File: src/rtl/aidc_lite_concat_arbiter.sv
// Packet-level round-robin arbiter sharing one AIDC-Lite concatenator
// among several compressor lanes; tracks owner and reports completion.
module aidc_lite_concat_arbiter #(
    parameter int NUM_REQ   = 4,
    parameter int DATA_SIZE = 66,
    parameter int ID_W      = $clog2(NUM_REQ)
) (
    input  logic                         clk,
    input  logic                         rst_n,
    input  logic [NUM_REQ-1:0]           req_valid_i,
    input  logic [NUM_REQ-1:0]           req_sop_i,
    input  logic [NUM_REQ-1:0]           req_eop_i,
    input  logic [NUM_REQ*DATA_SIZE-1:0] req_data_i,
    input  logic [NUM_REQ*7-1:0]         req_size_i,
    output logic [NUM_REQ-1:0]           req_ready_o,
    output logic                         cc_valid_o,
    output logic                         cc_sop_o,
    output logic                         cc_eop_o,
    output logic [DATA_SIZE-1:0]         cc_data_o,
    output logic [6:0]                   cc_size_o,
    input  logic                         cc_done_i,
    input  logic                         cc_fail_i,
    output logic [ID_W-1:0]              owner_o,
    output logic                         owner_valid_o,
    output logic                         cpl_valid_o,
    output logic [ID_W-1:0]              cpl_id_o,
    output logic                         cpl_fail_o
);

    typedef enum logic [1:0] {
        IDLE,
        BUSY,
        DRAIN
    } state_t;

    state_t              state;
    state_t              state_n;
    logic [ID_W-1:0]     owner;
    logic [ID_W-1:0]     owner_n;
    logic [ID_W-1:0]     rr_ptr;
    logic [ID_W-1:0]     rr_n;
    logic                first;
    logic                first_n;
    logic                cpl_valid_n;
    logic [ID_W-1:0]     cpl_id_n;
    logic                cpl_fail_n;
    logic [NUM_REQ-1:0]  cand;
    logic [ID_W-1:0]     pick;
    logic [ID_W-1:0]     idx;
    logic                found;

    function automatic logic [ID_W-1:0] wrap(input int v);
        return ID_W'(v % NUM_REQ);
    endfunction

    assign cand = req_valid_i & req_sop_i;

    // First sop-candidate at or after rr_ptr, wrapping around the lanes
    always_comb begin
        found = 1'b0;
        pick  = '0;
        idx   = '0;
        for (int k = 0; k < NUM_REQ; k++) begin
            idx = wrap(int'(rr_ptr) + k);
            if (!found && cand[idx]) begin
                found = 1'b1;
                pick  = idx;
            end
        end
    end

    always_comb begin
        state_n     = state;
        owner_n     = owner;
        rr_n        = rr_ptr;
        first_n     = first;
        cpl_valid_n = 1'b0;
        cpl_id_n    = cpl_id_o;
        cpl_fail_n  = cpl_fail_o;
        req_ready_o = '0;
        cc_valid_o  = 1'b0;
        cc_sop_o    = 1'b0;
        cc_eop_o    = 1'b0;
        cc_data_o   = '0;
        cc_size_o   = '0;
        unique case (state)
            IDLE: begin
                if (found) begin
                    state_n = BUSY;
                    owner_n = pick;
                    first_n = 1'b1;
                    rr_n    = wrap(int'(pick) + 1);
                end
            end
            BUSY: begin
                req_ready_o[owner] = 1'b1;
                cc_valid_o = req_valid_i[owner];
                cc_data_o  = req_data_i[int'(owner)*DATA_SIZE +: DATA_SIZE];
                cc_size_o  = req_size_i[int'(owner)*7 +: 7];
                cc_sop_o   = cc_valid_o & first;
                cc_eop_o   = cc_valid_o & req_eop_i[owner];
                if (cc_valid_o) begin
                    first_n = 1'b0;
                end
                if (cc_eop_o) begin
                    state_n = DRAIN;
                end
            end
            DRAIN: begin
                if (cc_done_i) begin
                    cpl_valid_n = 1'b1;
                    cpl_id_n    = owner;
                    cpl_fail_n  = cc_fail_i;
                    state_n     = IDLE;
                end
            end
            default: state_n = IDLE;
        endcase
    end

    always_ff @(posedge clk or negedge rst_n) begin
        if (!rst_n) begin
            state       <= IDLE;
            owner       <= '0;
            rr_ptr      <= '0;
            first       <= 1'b0;
            cpl_valid_o <= 1'b0;
            cpl_id_o    <= '0;
            cpl_fail_o  <= 1'b0;
        end else begin
            state       <= state_n;
            owner       <= owner_n;
            rr_ptr      <= rr_n;
            first       <= first_n;
            cpl_valid_o <= cpl_valid_n;
            cpl_id_o    <= cpl_id_n;
            cpl_fail_o  <= cpl_fail_n;
        end
    end

    // Owner stays visible through DRAIN to steer the final flush word
    assign owner_o       = owner;
    assign owner_valid_o = (state != IDLE);

endmodule

File: config.mk
export PLATFORM = ihp-sg13g2
export DESIGN_NAME = aidc_lite_concat_arbiter
export DESIGN_NICKNAME = d
export VERILOG_FILES = /design/src/rtl/aidc_lite_concat_arbiter.sv
export SDC_FILE = /design/constraint.sdc
export NUM_CORES = 1
export LEC_CHECK = 0
export BUFFER_PORTS_ARGS = -buffer_cell sg13g2_buf_2
export CAP_MARGIN = 5
export CORE_AREA = 24 24 138 141
export DETAILED_ROUTE_END_ITERATION = 6
export DIE_AREA = 0 0 162 165
export PLACE_DENSITY = 0.9
export SYNTH_ARGS = -nofsm -noshare
export SYNTH_HDL_FRONTEND = slang
export SYNTH_SLANG_ARGS = --single-unit
File: constraint.sdc
create_clock -name clk -period 2.1 [get_ports clk]
set_clock_uncertainty 0.1 [all_clocks]
set_input_delay 0 -clock clk [delete_from_list [all_inputs] [get_ports clk]]
set_output_delay 0 -clock clk [all_outputs]
set_load 0.005 [all_outputs]
# == Yosys cells after proc, flatten, opt, wreduce, memory -nomap -nowiden ==
# Cells that the tools add are included.
# op_classes
add_sub_neg,4
mul,2
order_cmp,6
eq_ne,6
shift,2
n_mux,37
bitwise,3
n_reduce_logical,14
# op_table
cell,count
$shiftx A264 B10 Y66,1
$mux W66,1
$shiftx A28 B6 Y7,1
$mux W1,18
$lt A2 B3 Y1 const B,5
$mux W2,7
$bmux W1 S2,6
$mul A2 B6 Y8 const B,1
$ne A2 B2 Y1 const B,4
$mux W7,1
$pmux W2 S3,1
$reduce_and A3 Y1,2
$mul A2 B3 Y5 const B,1
$add A2 B1 Y2 const B,2
$add A2 B2 Y2 const B,2
$and A4 B4 Y4,1
$logic_and A1 B1 Y1,4
$mux W4,1
$reduce_and A2 Y1,2
$reduce_bool A2 Y1,2
$logic_not A1 Y1,3
$and A1 B1 Y1,2
$demux W1 S2,1
$eq A2 B1 Y1 const B,1
4 further kinds,4
# totals
regBits,11
out_inout_bits,87
word_cells,81

# == Depth between registers and ports, before layout ==
# Gate-level depths: netlist (run 1).
# depth
word_depth,15
mapped_depth,6
mapped_depth_nobuf,5

# == Worst setup path before layout (run 1) ==
# No wires, ideal clock.
# synth_path
path_type,flip-flop to flip-flop
from,register owner[0] (netlist: owner_o[0])
to,register state[1]
setup_time_ps,119
t_arrival_ps,822
t_required_ps,1881
slack_ps,1059
path_stages_with_launch,7
path_buffers,2
cell_sequence,dfrbpq_1 -> buf_8 -> mux4_1 -> and2_1 -> buf_4 -> and2_1 -> or2_1
# synth_via
elab_chain_cells,5
# synth_rtl
element,line_no,text
start: declaration,38,logic [ID_W-1:0] owner;
start signal: assignment,132,owner <= owner_n;
"$bmux W1 S2, on equally long branches","97, 101",
"$mux W1, on equally long branches","97, 101",
$and A1 B1 Y1 (*),101,cc_eop_o = cc_valid_o & req_eop_i[owner];
$ne A2 B2 Y1 (no line) (*),n/a,
$reduce_and A3 Y1 (no line) (*),n/a,
end signal: assignment,131,state <= state_n;
end: declaration,36,state_t state;
# Mark *: on every way between the ends. The rest lies on a longest branch, timed or not. The select of a mux whose other input is x is not followed.
# A chain may end at the register's enable or synchronous reset.

# == Worst setup path after layout (run 1) ==
# layout_path
from,register owner[0] (netlist: owner_o[0])
to,output port cc_data_o[11]
# layout_via
elab_chain_cells,3
# layout_rtl
element,line_no,text
$mul A2 B6 Y8,98,cc_data_o = req_data_i[int'(owner)*DATA_SIZE +: DATA_SIZE];
$shiftx A264 B10 Y66,98,
$mux W66,86,unique case (state)
end: declaration,19,"output logic [DATA_SIZE-1:0] cc_data_o,"
# No other way between the ends.

==> results of run 1 <==
==> worst max-delay path, stage by stage, from the launching register on <==
cell      delay, ns
dfrbpq_1       0.31
buf_4          0.19
buf_1          0.31
mux4_1         0.31
and2_1         0.09
buf_2          0.08
==> worst paths after layout <==
path | to | slack (ns)
max in group asynchronous | rr_ptr[1] | 1.35
worst max-delay path | cc_data_o[11] | 0.53
worst max register to register | state[1] | 0.82
worst min-delay path | state[0] | 0.09
min in group asynchronous | cpl_valid_o | 0.30
worst min register to register | cpl_id_o[0] | 0.20
==> cell type report <==
type	instances	area, um^2	area share, %
Clock buffer	3	43.5	0.510
Multi-Input combinational cell	195	3990	46.8
Timing Repair Buffer	436	3920	45.9
Inverter	7	38.1	0.446
Clock inverter	1	5.44	0.0638
Sequential cell	11	539	6.31
==> logic make-up after synthesis <==
| logic type | count (synthesis) | share of synthesized area (%) |
|---|---|---|
| simple gates | 104 | 19.3 |
| compound gates | 12 | 2.36 |
| mux | 78 | 59.2 |
| buf+inv | 37 | 7.83 |
| xor+xnor | 1 | 0.295 |
| flops | 11 | 11.0 |
==> stage by stage <==
stage	cell area [um^2]	hold WS, ns	instances	worst slack [ns]
after floorplan	4920	-0.00299	243	1.06
after global placement	8440	0.0931	646	0.767
after detailed placement	8440	0.102	646	0.713
after CTS	8530	0.0833	653	0.518
after global routing	8530	0.123	653	0.400
final	8530	0.0948	653	0.525
==> power by group through the flow <==
stage	clock, mW	combinational [mW]	sequential, mW
CTS	0.0988	3.60	0.480
finish	0.0974	3.61	0.478
global route	0.106	3.84	0.492
floorplan	0	2.36	0.441
detailed placement	0	3.59	0.483
global placement	0	3.49	0.480
==> sequential cells by signal, indices dropped and copies added, names as in the netlist <==
name / flops
cpl_fail_o: 1
cpl_id_o: 2
cpl_valid_o: 1
first: 1
owner_o: 2
rr_ptr: 2
state: 2
==> placed cells by master (no fill, tap or decap), drive strengths merged, types with 3 or more instances in the layout <==
| cell | n |
|---|---|
| a21oi | 4 |
| and2 | 78 |
| buf | 436 |
| dfrbpq | 11 |
| dlygate4sd3 | 3 |
| inv | 8 |
| mux2 | 3 |
| mux4 | 75 |
| nand2 | 6 |
| nand3 | 3 |
| nand3b | 3 |
| nor2 | 4 |
| nor3 | 3 |
| o21ai | 5 |
==> layer usage <==
layer	routed length, um	vias up	GRT usage [%]	part of all wire (%)
Metal5	0	-	0	0
Metal2	15000	1925	34.1	52
Metal4	1300	0	0.988	4.5
Metal1	-	1858	-	-
Metal3	12300	181	20.8	43
==> cells in the mapped netlist <==
cell type and instances:
nand3_1 3, nor3_1 3, inv_1 7, and4_1 1
dfrbpq_1 11, buf_2 15, nor2_1 4, a21oi_1 4
a22oi_1 2, nand3b_1 3, nor2b_2 1, nand2_1 6
a21o_1 1, or3_1 1, buf_8 4, o21ai_1 5
or2_1 2, mux2_1 3, buf_4 5, mux4_1 75
nand2b_1 2, xor2_1 1, buf_1 6, and2_1 78
==> impl_metrics.toml, run 1 <==
[clocking]
cts_hold_buffers = 3
clockRootBuffer = "buf_4"
clk_latency_ns = 0.17
clock-sinks = 11
cts_tree = "done"
cts_setup_buffers = 0
cts_resized = 0
cts_buffer_depth = 2
cts-buffers-inserted = 3
htree_levels = 1
clk_pin_slew_ns = 0.04

[yosys]
synth_cells = 243
yosysTopAreaCell = "mux4_1"
synthTopCellsByArea = "mux4_1, and2_1, dfrbpq_1, buf_2, buf_8"
netlist.area_leader.share_pct = 58.1
seq_area_frac_synth_pct = 11.0
yosys.cell_types.count = 24
ys_ff_latch = 11
syn-mean-instance-area_um2 = 20.2
synth_nets = 551
syn_area_um2 = 4920
synth_warnings = 1

[sta]
grt_setup_unrepaired = "no"
timing.final.max_slew_violations = 0
fmax_ghz = 0.635
tightest_slew_ns = 0.400
finalSetupTns_ns = 0
fin_crit_ns = 1.57
drv_fanout = 0
hold_violations = 0
setup_viol = 0
maxSlewHeadroom_pct = 84.0
min_period_over_period_pct = 75.0

[pwr]
p_seq_share_pct = 11.4
p_leak_nw = 348
ir_drop_v = 0.00542
p_switching_mw = 1.55
p_total_mw = 4.18
combinationalPowerShare_pct = 86.2
switching_share_pct = 37.0
pwr-share-clk_pct = 2.3
intPower_mw = 2.64
power_density_nw_per_um2 = 490

[worst_setup_path]
cp_data_arrival_time_ns = 1.47
crit_path_start_kind = "flop"
crit_type = "reg -> out"
r2r_cells = 5
required_ns = 2.00
cp-end-kind = "primary output"
worstPathMaxFanout = 8
reg2reg_from = "state[0]"
startpoint = "owner_o[0]"

[global_routing]
grt_max_degree = 9
track_usage_pct = 13.5
grt_overflow = 0
antenna_found_initial = 0
grt_pass1_vias = 4108
grt_pass1_wl_um = 38000

[drt]
wl_per_cell_um = 43.9
vias = 3964
drc_errors = 0
final_antenna_net_count = 0
drt-vias-per-instance = 6.07
first_iter_violations = 291
wirelength_um = 28600
first_pass_iters = 4

[finish]
fillCellCount = 640
n_antenna_cell = 0
layout-drive-gt1-share_pct = 61.4
area_delta_synth_final_pct = 73.6
final_core_util_pct = 66.2
final_nets = 962

[die]
rows = 30
fp.dieW_um = 162
dieHeight_um = 165
start_util_pct = 38.1
tap_cells = 0
coreArea_um2 = 12900
die_area_um2 = 26700
pin_count = 395

[placement]
dp_hpwl_um = 26500
port_buffers = 394
place_congestion = 0.681

[worst_hold_path]
hold_class = "in -> reg"
min_delay_path_depth = 5
worstHoldStart = "req_sop_i[1]"

[job]
max-cap-violations = 0

[run_status]
outcome = "finished clean"
(Power assumes the default switching activity.)
==> run 2: changes to the inputs <==
--- a/config.mk
+++ b/config.mk
@@ -5,12 +5,13 @@
 export SDC_FILE = /design/constraint.sdc
 export NUM_CORES = 1
 export LEC_CHECK = 0
+export ABC_AREA = 1
 export BUFFER_PORTS_ARGS = -buffer_cell sg13g2_buf_2
 export CAP_MARGIN = 5
-export CORE_AREA = 24 24 138 141
+export CORE_AREA = 24 24 137 140
 export DETAILED_ROUTE_END_ITERATION = 6
-export DIE_AREA = 0 0 162 165
-export PLACE_DENSITY = 0.9
+export DIE_AREA = 0 0 161 164
+export PLACE_DENSITY = 0.83
 export SYNTH_ARGS = -nofsm -noshare
 export SYNTH_HDL_FRONTEND = slang
 export SYNTH_SLANG_ARGS = --single-unit
==> constraint.sdc (replaced) <==
create_clock -name clk -period 1.57 [get_ports clk]
set_clock_uncertainty 0.1 [all_clocks]
set_input_delay 0 -clock clk [delete_from_list [all_inputs] [get_ports clk]]
set_output_delay 0 -clock clk [all_outputs]
set_load 0.005 [all_outputs]
==> impl_metrics.toml, run 2 <==
[pwr]
p_total_mw = 5.12
ir_drop_v = 0.0103
p_leak_nw = 361
power_density_nw_per_um2 = 648

[sta]
drv_fanout = 0
maxSlewHeadroom_pct = 89.0
finalSetupTns_ns = 0
timing.final.max_slew_violations = 0
tightest_slew_ns = 0.276
hold_violations = 0
min_period_over_period_pct = 93.3
holdWs_ns = 0.0843
worst_slack_ns = 0.104
fin_crit_ns = 1.47
setup_viol = 0
fmax_ghz = 0.682

[global_routing]
track_usage_pct = 13.7
grt_overflow = 0
antenna_found_initial = 0
grt_pass1_vias = 4753
grt_max_degree = 9
grt_pass1_wl_um = 39200

[die]
start_util_pct = 31.1
rows = 30
dieHeight_um = 164
coreArea_um2 = 12800
tap_cells = 0
pin_count = 395
fp.dieW_um = 161
die_area_um2 = 26400

[worst_setup_path]
worstPathMaxFanout = 8
startpoint = "owner_o[1]"
r2r_slack_ns = 0.23
worst_path_max_delay_cell = "dfrbpq_1"
r2r_cells = 10
max_stage_delay_ns = 0.24
reg2reg_from = "rr_ptr[0]"
cp_data_arrival_time_ns = 1.37
r2r_end = "rr_ptr[1]"
cp-end-kind = "primary output"
crit_chain = "nand2_1 > inv_2 > buf_2 > buf_1 > buf_1 > a22oi_1 > a21oi_1 > buf_2"
crit_path_start_kind = "flop"
cp_top_family = "buffers and inverters"
crit_buf_inv = 5
required_ns = 1.47
crit_type = "reg -> out"

[placement]
port_buffers = 394
dp_hpwl_um = 26400
place_congestion = 0.731
pre_cts_ws_ns = 0.244
dp.cells = 793

[finish]
layout_common_cells = "buf_2, a22oi_1, a21oi_1"
area_delta_synth_final_pct = 98.5
final_nets = 1109
layout_commonest_cell = "buf_2"
layout-drive-gt1-share_pct = 54.3
n_antenna_cell = 0
final_cells = 800

[clocking]
clockRootBuffer = "buf_4"
clk_pin_slew_ns = 0.04
clk_latency_ns = 0.17
cts_tree = "done"
clock-sinks = 11
cts_buffer_depth = 2
cts-buffers-inserted = 3
cts_setup_buffers = 0
htree_levels = 1

[drt]
vias = 5050
first_iter_violations = 437
wirelength_um = 29000
first_pass_iters = 5
wl_per_cell_um = 36.3
drt-vias-per-instance = 6.31
final_antenna_net_count = 0
drc_errors = 0

[worst_hold_path]
min_delay_path_depth = 4
min_to = "state[1]"
worstHoldStart = "req_eop_i[1]"
hold_class = "in -> reg"

[yosys]
syn-mean-instance-area_um2 = 10.7
synth_cells = 373
synth_most_common_cell = "a22oi_1"
ys.flop_type = "dfrbpq_1"
ys_ff_latch = 11
synth_nets = 681
synth_warnings = 1
netlist.area_leader.share_pct = 40.6
syn_area_um2 = 3980
ys_area_um2 = 3980
yosys.cell_types.count = 22
synth_common_cells = "a22oi_1, a21oi_1, buf_1"
seq_area_frac_synth_pct = 13.5
yosysTopAreaCell = "a22oi_1"
synthTopCellsByArea = "a22oi_1, a21oi_1, dfrbpq_1, buf_1, nand2_1"

[run_status]
outcome = "finished clean"

[job]
max-cap-violations = 0
==> run 2: cell count changes after synthesis, moves of 11 or more <==
cell / change
a21oi_1: +73
nand2_1: +17
buf_1: +30
a22oi_1: +147
nor2_1: +11
mux4_1: -75
and2_1: -76
buf_2: -11
==> run 2: final cells by class <==
class,count,area [um^2]
clock inverter,1,5.44
clock buffer,3,43.5
sequential,11,539
timing repair buffer,463,4160
fill,761,4890
multi-input combinational,308,3060
inverter,14,94.3
==> run 2: worst max path at each step <==
| stage | end | slack (ns) | cells past startpoint |
|---|---|---|---|
| floorplan | rr_ptr[1] | 0.43 | 10 |
| global placement | cc_data_o[21] | 0.30 | 8 |
| detailed placement | rr_ptr[1] | 0.24 | 12 |
| CTS | cc_data_o[10] | 0.06 | 8 |
| global route | cc_data_o[41] | -0.02 | 8 |
| finish | cc_data_o[41] | 0.10 | 8 |
==> run 2: logic make-up (layout without fill, tap and decap cells) <==
family	Yosys count	count (layout)	share of synthesized area [%]
buf+inv	54	481	9.76
simple gates	71	71	15.3
xor+xnor	1	1	0.365
compound gates	235	235	60.5
mux	1	1	0.456
flops	11	11	13.5
==> run 2: repair_timing <==
action                                  4_1_cts  5_1_grt
resized for setup                             0       12
hold endpoints to repair                      7        0
hold buffers                                  3        0
endpoints found under the setup margin        0       35
==> run 2: through the flow <==
stage,util [%],instance area [um^2]
floorplan,-,3980
global placement,60.8,7780
detailed placement,60.8,7780
CTS,61.6,7880
global route,61.8,7910
finish,61.8,7910
==> run 2: worst register-to-register path, stage delays in order (launching register included) <==
cell      delay [ns]
dfrbpq_1        0.29
xnor2_1         0.22
inv_2           0.06
nand2_1         0.07
nand2_2         0.06
nand2_1         0.04
nand3_1         0.12
nand2_2         0.07
nand2_1         0.06
nor2_1          0.08
nor2b_2         0.04
==> run 2: metal layers <==
| metal | vias to the layer above | GRT usage [%] | wire [um] |
|---|---|---|---|
| Metal1 | 2342 | - | - |
| Metal2 | 2379 | 33.3 | 13400 |
| Metal3 | 324 | 22.6 | 13700 |
| Metal4 | 5 | 0.244 | 1850 |
| Metal5 | - | 0 | 18 |
==> run 2: power breakdown <==
part           internal [mW]  total (mW)  switching [mW]
sequential             0.550       0.627          0.0775
combinational           1.85        4.36            2.52
clock                 0.0721       0.133          0.0602
==> run 3: changes to the inputs <==
--- a/config.mk
+++ b/config.mk
@@ -8,9 +8,9 @@
 export ABC_AREA = 1
 export BUFFER_PORTS_ARGS = -buffer_cell sg13g2_buf_2
 export CAP_MARGIN = 5
-export CORE_AREA = 24 24 137 140
+export CORE_AREA = 24 24 127 151
 export DETAILED_ROUTE_END_ITERATION = 6
-export DIE_AREA = 0 0 161 164
+export DIE_AREA = 0 0 151 175
 export PLACE_DENSITY = 0.83
 export SYNTH_ARGS = -nofsm -noshare
 export SYNTH_HDL_FRONTEND = slang
==> impl_metrics.toml, run 3 (synthesized netlist as in run 2, its figures left out) <==
[pwr]
power_density_nw_per_um2 = 656
ir_drop_v = 0.0104
p_switching_mw = 2.72
p_leak_nw = 341
combinationalPowerShare_pct = 85.4
p_total_mw = 5.22
p_seq_share_pct = 12.0
intPower_mw = 2.50
switching_share_pct = 52.2
pwr-share-clk_pct = 2.6

[worst_setup_path]
crit_path_start_kind = "flop"
cp_data_arrival_time_ns = 1.39
r2r_end = "rr_ptr[1]"
cp-end-kind = "primary output"
crit_type = "reg -> out"
startpoint = "owner_o[1]"
required_ns = 1.47
crit_end = "cc_size_o[0]"
reg2reg_from = "rr_ptr[0]"
worstPathMaxFanout = 8
r2r_slack_ns = 0.23
r2r_cells = 10

[sta]
timing.final.max_slew_violations = 0
worst_slack_ns = 0.0772
grt_setup_unrepaired = "no"
min_period_over_period_pct = 95.1
finalSetupTns_ns = 0
maxSlewHeadroom_pct = 90.7
tightest_slew_ns = 0.232
setup_viol = 0
drv_fanout = 0
fin_crit_ns = 1.49
hold_violations = 0
fmax_ghz = 0.670
holdWs_ns = 0.0966

[global_routing]
metal3_usage_pct = 22.3
grt_pass1_wl_um = 40900
antenna_found_initial = 0
metal2_usage_pct = 36.0
grt_overflow = 0
metal4_usage_pct = 1.03
grt_pass1_vias = 4716
grt.busiest_layer = "Metal2"
track_usage_pct = 14.5
grt_max_degree = 9

[clocking]
cts_tree = "done"
clk_pin_slew_ns = 0.05
clock-sinks = 11
cts-buffers-inserted = 3
htree_levels = 1
cts_setup_buffers = 0
clockRootBuffer = "buf_4"
clk_latency_ns = 0.17
cts_buffer_depth = 2

[die]
tap_cells = 0
die_area_um2 = 26400
start_util_pct = 32.1
fp.dieW_um = 151
rows = 32
dieHeight_um = 175
pin_count = 395
coreArea_um2 = 12400

[finish]
final_nets = 1117
final_cells = 808
layout-drive-gt1-share_pct = 53.2
layout_common_cells = "buf_2, a22oi_1, a21oi_1"
fin_area_um2 = 7960
final_core_util_pct = 64.1
n_antenna_cell = 0
fillCellCount = 705
area_delta_synth_final_pct = 99.9
layout_commonest_cell = "buf_2"

[placement]
place_congestion = 0.744
dp.cells = 801
port_buffers = 394
dpl-instance-area_um2 = 7850
dp_hpwl_um = 28300
pre_cts_ws_ns = 0.273

[drt]
vias = 5143
wirelength_um = 31000
first_pass_iters = 5
drt-vias-per-instance = 6.37
first_iter_violations = 448
drc_errors = 0
final_antenna_net_count = 0
wl_per_cell_um = 38.3

[worst_hold_path]
hold_class = "in -> reg"

[job]
max-cap-violations = 0

[run_status]
outcome = "finished clean"
[run 3: cell types whose count changed in the layout (fill, tap and decap cells not counted), moves of 2 or more]
cell / change
buf_1: +11
buf_2: -2
buf_4: -2
inv_1: +2
inv_2: -2
[run 3: cell type report]
cell class	instances	area, um^2	share of cell area, %
Multi-Input combinational cell	308	3060	38.5
Timing Repair Buffer	471	4220	53.0
Inverter	14	90.7	1.14
Sequential cell	11	539	6.77
Clock buffer	3	43.5	0.547
Clock inverter	1	5.44	0.0684
[run 3: what timing repair did]
| item | 4_1_cts | 5_1_grt |
|---|---|---|
| gates resized for setup | 0 | 7 |
| hold buffers | 3 | 0 |
| hold endpoints to repair | 6 | 0 |
| endpoints found under the setup margin | 0 | 31 |
[run 3: power groups by stage]
stage / clock network [mW] / logic [mW] / registers [mW]
after floorplan: 0 / 2.13 / 0.611
after global placement: 0 / 4.27 / 0.620
after detailed placement: 0 / 4.36 / 0.629
after CTS: 0.141 / 4.39 / 0.623
after global routing: 0.152 / 4.85 / 0.638
final: 0.137 / 4.46 / 0.627
[run 3: critical path, cell delays in order (launching register included)]
cell and delay [ns]:
dfrbpq_1 0.23, nor2_1 0.17, buf_2 0.18, buf_2 0.12
buf_1 0.19, a22oi_1 0.13, a21oi_1 0.10, buf_2 0.11
[run 3: worst min path at each step]
stage                        start     endpoint  slack (ns)  depth (start not counted)
floorplan                    rst_n   cpl_fail_o      -0.003                          0
global placement             rst_n   cpl_fail_o        0.09                          1
detailed placement           rst_n  cpl_id_o[1]        0.09                          1
CTS                 req_valid_i[2]        first        0.09                          4
global route          req_eop_i[3]     state[1]        0.10                          4
finish                req_eop_i[3]     state[1]         0.1                          4
[run 3: per-layer routing]
metal | wire length [um] | up-vias
Metal5 | 155 | -
Metal4 | 2420 | 12
Metal3 | 13800 | 381
Metal2 | 14600 | 2391
Metal1 | - | 2359
